===== src/rtl/alu_operand_regfile.sv =====
// alu_operand_regfile
//    Register file and flag register that sit directly in front of the 64-bit
//    ALU. Two read ports deliver registered operands, one write-back port
//    updates the array, and a 4-bit status register captures ALU flags.
//    Register ZERO_REG always reads as zero and discards writes.
//    Same-edge write-to-read forwarding makes a write visible to a read of the
//    same register at the same edge, so reads never return stale data.
//
// Ports
//    clock       single clock, all state changes on the rising edge
//    reset       synchronous, active-high; clears array, operands and flags
//    sa, sb      read addresses for operand A / operand B
//    da          write-back destination address
//    w_en        write enable for d_in into register da
//    d_in        write-back data
//    status_in   ALU status bits (opaque)
//    status_ld   load status_in into status_out
//    a_out       registered operand A (1-cycle read latency)
//    b_out       registered operand B (1-cycle read latency)
//    status_out  latched flags

module alu_operand_regfile #(
   parameter int DATA_WIDTH = 64,
   parameter int ADDR_WIDTH = 5,
   parameter int ZERO_REG   = 31
) (
   input  logic                  clock,
   input  logic                  reset,
   input  logic [ADDR_WIDTH-1:0] sa,
   input  logic [ADDR_WIDTH-1:0] sb,
   input  logic [ADDR_WIDTH-1:0] da,
   input  logic                  w_en,
   input  logic [DATA_WIDTH-1:0] d_in,
   input  logic [3:0]            status_in,
   input  logic                  status_ld,
   output logic [DATA_WIDTH-1:0] a_out,
   output logic [DATA_WIDTH-1:0] b_out,
   output logic [3:0]            status_out
);

   localparam int NUM_REGS = 2 ** ADDR_WIDTH;
   localparam logic [ADDR_WIDTH-1:0] ZERO_ADDR = ADDR_WIDTH'(ZERO_REG);

   logic [DATA_WIDTH-1:0] regs [NUM_REGS];
   logic [DATA_WIDTH-1:0] rd_a;
   logic [DATA_WIDTH-1:0] rd_b;
   logic                  wr_ok;

   assign wr_ok = w_en && (da != ZERO_ADDR);

   // Read muxes: zero register first, then same-edge forwarding, then array.
   // Forwarding uses wr_ok, so a write to the zero register never leaks out.
   always_comb begin
      rd_a = regs[sa];
      if (sa == ZERO_ADDR)
         rd_a = '0;
      else if (wr_ok && (da == sa))
         rd_a = d_in;
   end

   always_comb begin
      rd_b = regs[sb];
      if (sb == ZERO_ADDR)
         rd_b = '0;
      else if (wr_ok && (da == sb))
         rd_b = d_in;
   end

   always_ff @(posedge clock) begin
      if (reset) begin
         for (int i = 0; i < NUM_REGS; i++)
            regs[i] <= '0;
         a_out      <= '0;
         b_out      <= '0;
         status_out <= '0;
      end else begin
         if (wr_ok)
            regs[da] <= d_in;
         a_out <= rd_a;
         b_out <= rd_b;
         if (status_ld)
            status_out <= status_in;
      end
   end

endmodule


===== config.mk =====
export PLATFORM = asap7
export DESIGN_NAME = alu_operand_regfile
export DESIGN_NICKNAME = d
export VERILOG_FILES = /design/src/rtl/alu_operand_regfile.sv
export SDC_FILE = /design/constraint.sdc
export NUM_CORES = 2
export LEC_CHECK = 0
export BUFFER_PORTS_ARGS = -buffer_cell BUFx4_ASAP7_75t_R
export CAP_MARGIN = 5
export CORE_ASPECT_RATIO = 0.6
export CORE_MARGIN = 1
export CORE_UTILIZATION = 35
export CORNER = BC
export CTS_BUF_LIST = BUFx2_ASAP7_75t_R BUFx4_ASAP7_75t_R BUFx8_ASAP7_75t_R
export DETAILED_ROUTE_END_ITERATION = 10
export GPL_TIMING_DRIVEN = 0
export SYNTH_ARGS = -nofsm -noshare
export SYNTH_HDL_FRONTEND = slang
export SYNTH_SLANG_ARGS = --single-unit

===== constraint.sdc =====
# times in ps, capacitances in fF
create_clock -name clock -period 580 [get_ports clock]
set_input_delay 116 -clock clock [delete_from_list [all_inputs] [get_ports clock]]
set_output_delay 116 -clock clock [all_outputs]
set_load 1 [all_outputs]

==> results.sh <==
export IMPL_status="complete, no violations"
export IMPL_start_kind="input port"
export IMPL_maxCapViolCount=0
export IMPL_relSlewSlack_pct=51.4
export IMPL_grt_pass1_vias=130000
export IMPL_wl_per_cell_um=6.09
export IMPL_clock_latency_ps=126
export IMPL_overflow=0
export IMPL_critPathCaptureType="flip-flop"
export IMPL_cts_sinks=2116
export IMPL_ys_seq_area_share_pct=34.1
export IMPL_synthCells=14700
export IMPL_cts_tree="built"
export IMPL_finalHoldViolCount=0
export IMPL_rows=205
export IMPL_ctsResizeCount=0
export IMPL_ys_ff_latch=2116
export IMPL_cts_max_path_buffers=4
export IMPL_clockRootBuffer="BUFx8"
export IMPL_syn_cell_area_sq_mm=0.00181
export IMPL_m2_length_um=31100
export IMPL_yosysUniqueCellTypes=38
export IMPL_route_m4_wl_um=28500
export IMPL_fin_crit_sh_pct=60.6
export IMPL_routed_wl_um=97900
export IMPL_vias_per_cell=11.1
export IMPL_diodes=0
export IMPL_hp_class="in2reg"
export IMPL_syn_to_final_growth_pct=5.79
export IMPL_numCtsBuffers=237
export IMPL_grt_pass1_wl_um=120000
export IMPL_worst_slew_pin_slew_ps=156
export IMPL_dp_final_hpwl_um=80700
export IMPL_max_freq_ghz=2.85
export IMPL_ys_flop_type="DFFHQNx1"
export IMPL_postCtsSetupRepairBufs=0
export IMPL_cp_arrival_ps=453
export IMPL_grt_max_degree=18
export IMPL_leakage_nw=1320
export IMPL_clkSlewWorstSetupHoldPaths_ps=13
export IMPL_avgSynthCellArea_sq_um=0.123
export IMPL_cp_max_fo=10
export IMPL_via_count=179000
export IMPL_drc=0
export IMPL_top_layer="M7"
export IMPL_synth_top_area_cell="DFFHQNx1"
export IMPL_synthTopCellsByArea="DFFHQNx1 (34%), OA21x2 (13%), OAI21x1 (10%)"
export IMPL_route_m3_wl_um=32500
export IMPL_criticalPathCategory="in2reg"
export IMPL_fin_nets=15300
export IMPL_synth_common_cells="OA21x2 (2285), DFFHQNx1 (2116), OAI21x1 (1590)"
export IMPL_fin_cells=16100
export IMPL_drtAntennaViolNets=0
export IMPL_coreArea_sq_mm=0.00513
export IMPL_hold_buffers=0
export IMPL_min_period_ps=351
export IMPL_slew_violations=0
export IMPL_h_tree_depth=4
export IMPL_track_usage_pct=20.2
export IMPL_tns_ps=0
export IMPL_syn_nets=14800
export IMPL_dp_cells=15600
export IMPL_port_buffers=206
export IMPL_drt_iter0_drc=5755
export IMPL_ys_warn_count=1
export IMPL_yosysMostFrequentCell="OA21x2"
export IMPL_power_per_cell_area_mw_per_mm2=6830
export IMPL_ir_drop_mv=2.84
export IMPL_finalClockSkew_ps=11.7
export IMPL_die_w_um=94.8
export IMPL_gp_congestion=0.797
export IMPL_drive_above_1_share_pct=43.6
export IMPL_cp_required_ps=681
export IMPL_first_pass_iters=9
export IMPL_async_flop_share_pct=0
export IMPL_ios=219
export IMPL_start_util_pct=35.2
export IMPL_rsz0062_at_grt="no"
export IMPL_die_area_sq_mm=0.00547
export IMPL_synth_top_area_share_pct=34.1
export IMPL_die_height_um=57.7
export IMPL_finalSetupViolations=0
-- cell type report --
class | instances | area (sq um)
tap | 720 | 21.0
sequential | 2116 | 617
inverter | 1219 | 53.4
fill | 25000 | 3220
clock inverter | 49 | 4.23
timing repair buffer | 206 | 21.0
buffer | 1774 | 134
clock buffer | 377 | 58.5
multi-input combinational | 9612 | 1000
-- per-layer routing --
metal | vias up | GRT usage (%)
M7 | - | 0
M6 | 30 | 2.73
M5 | 1085 | 3.92
M4 | 3481 | 22.7
M3 | 25600 | 28.1
M2 | 95800 | 45.8
M1 | 53100 | -
-- worst paths after layout --
check	start	endpoint	slack (ps)	depth (start not counted)
worst max register to register	regs[8][16]	b_out[16]	353	6
worst max-delay path	sb[3]	b_out[3]	229	8
worst min-delay path	d_in[49]	regs[0][49]	20	2
worst min register to register	regs[8][21]	regs[8][21]	46	2
-- flip-flops by register name, summed over array words and instances, names as in the netlist --
| name | count |
|---|---|
| regs | 1984 |
| status_out | 4 |
| b_out | 64 |
| a_out | 64 |
-- cells in the final DEF (no fill, tap or decap), drive strengths merged, types with 92 or more instances in the layout --
cell | Yosys | final
AND2 | 565 | 565
AND3 | 92 | 92
AO21 | 793 | 793
AO221 | 148 | 148
AO32 | 641 | 641
BUF | 1774 | 2357
DFFHQN | 2116 | 2116
INV | 1219 | 1265
NAND2 | 1314 | 1314
NOR2 | 110 | 110
OA21 | 2285 | 2285
OA211 | 1329 | 1329
OAI21 | 1590 | 1590
OR3 | 355 | 355
-- metrics by stage --
step                      power (mW)  setup WS, ps  area (sq um)  utilization [%]  hold WS [ps]
final                           13.1           229          1910             37.3          19.9
after detailed placement        8.24           129          1850             36.0          46.1
after global placement          8.24           131          1850             36.0          46.0
after global routing            13.1           253          1910             37.3          17.8
after floorplan                 7.46           275          1810                -          45.4
after CTS                       12.8           262          1910             37.3          6.24
-- critical path, stage by stage --
cell and delay [ps]:
BUFx4 18, BUFx2 42, INVx1 46, NAND2x1 75, BUFx2 44, OA211x2 30, AO21x1 15, AO32x1 32
-- power by group --
part	leakage (nW)	internal [mW]	switching, mW	total (mW)
registers	348	5.65	0.0807	5.73
logic	922	0.903	1.59	2.49
clock network	52.0	2.56	2.30	4.86
total	1320	9.11	3.97	13.1
-- cells by family (layout without fill, tap and decap cells) --
kind of cell | Yosys count | count (layout) | share of synthesized area [%]
AO/OA/AOI/OAI | 6985 | 6985 | 42.6
buffers and inverters | 2993 | 3625 | 10.4
AND/OR/NAND/NOR | 2617 | 2617 | 12.8
flip-flops | 2116 | 2116 | 34.1
XOR/XNOR | 10 | 10 | 0.0887
(Power assumes the default switching activity.)
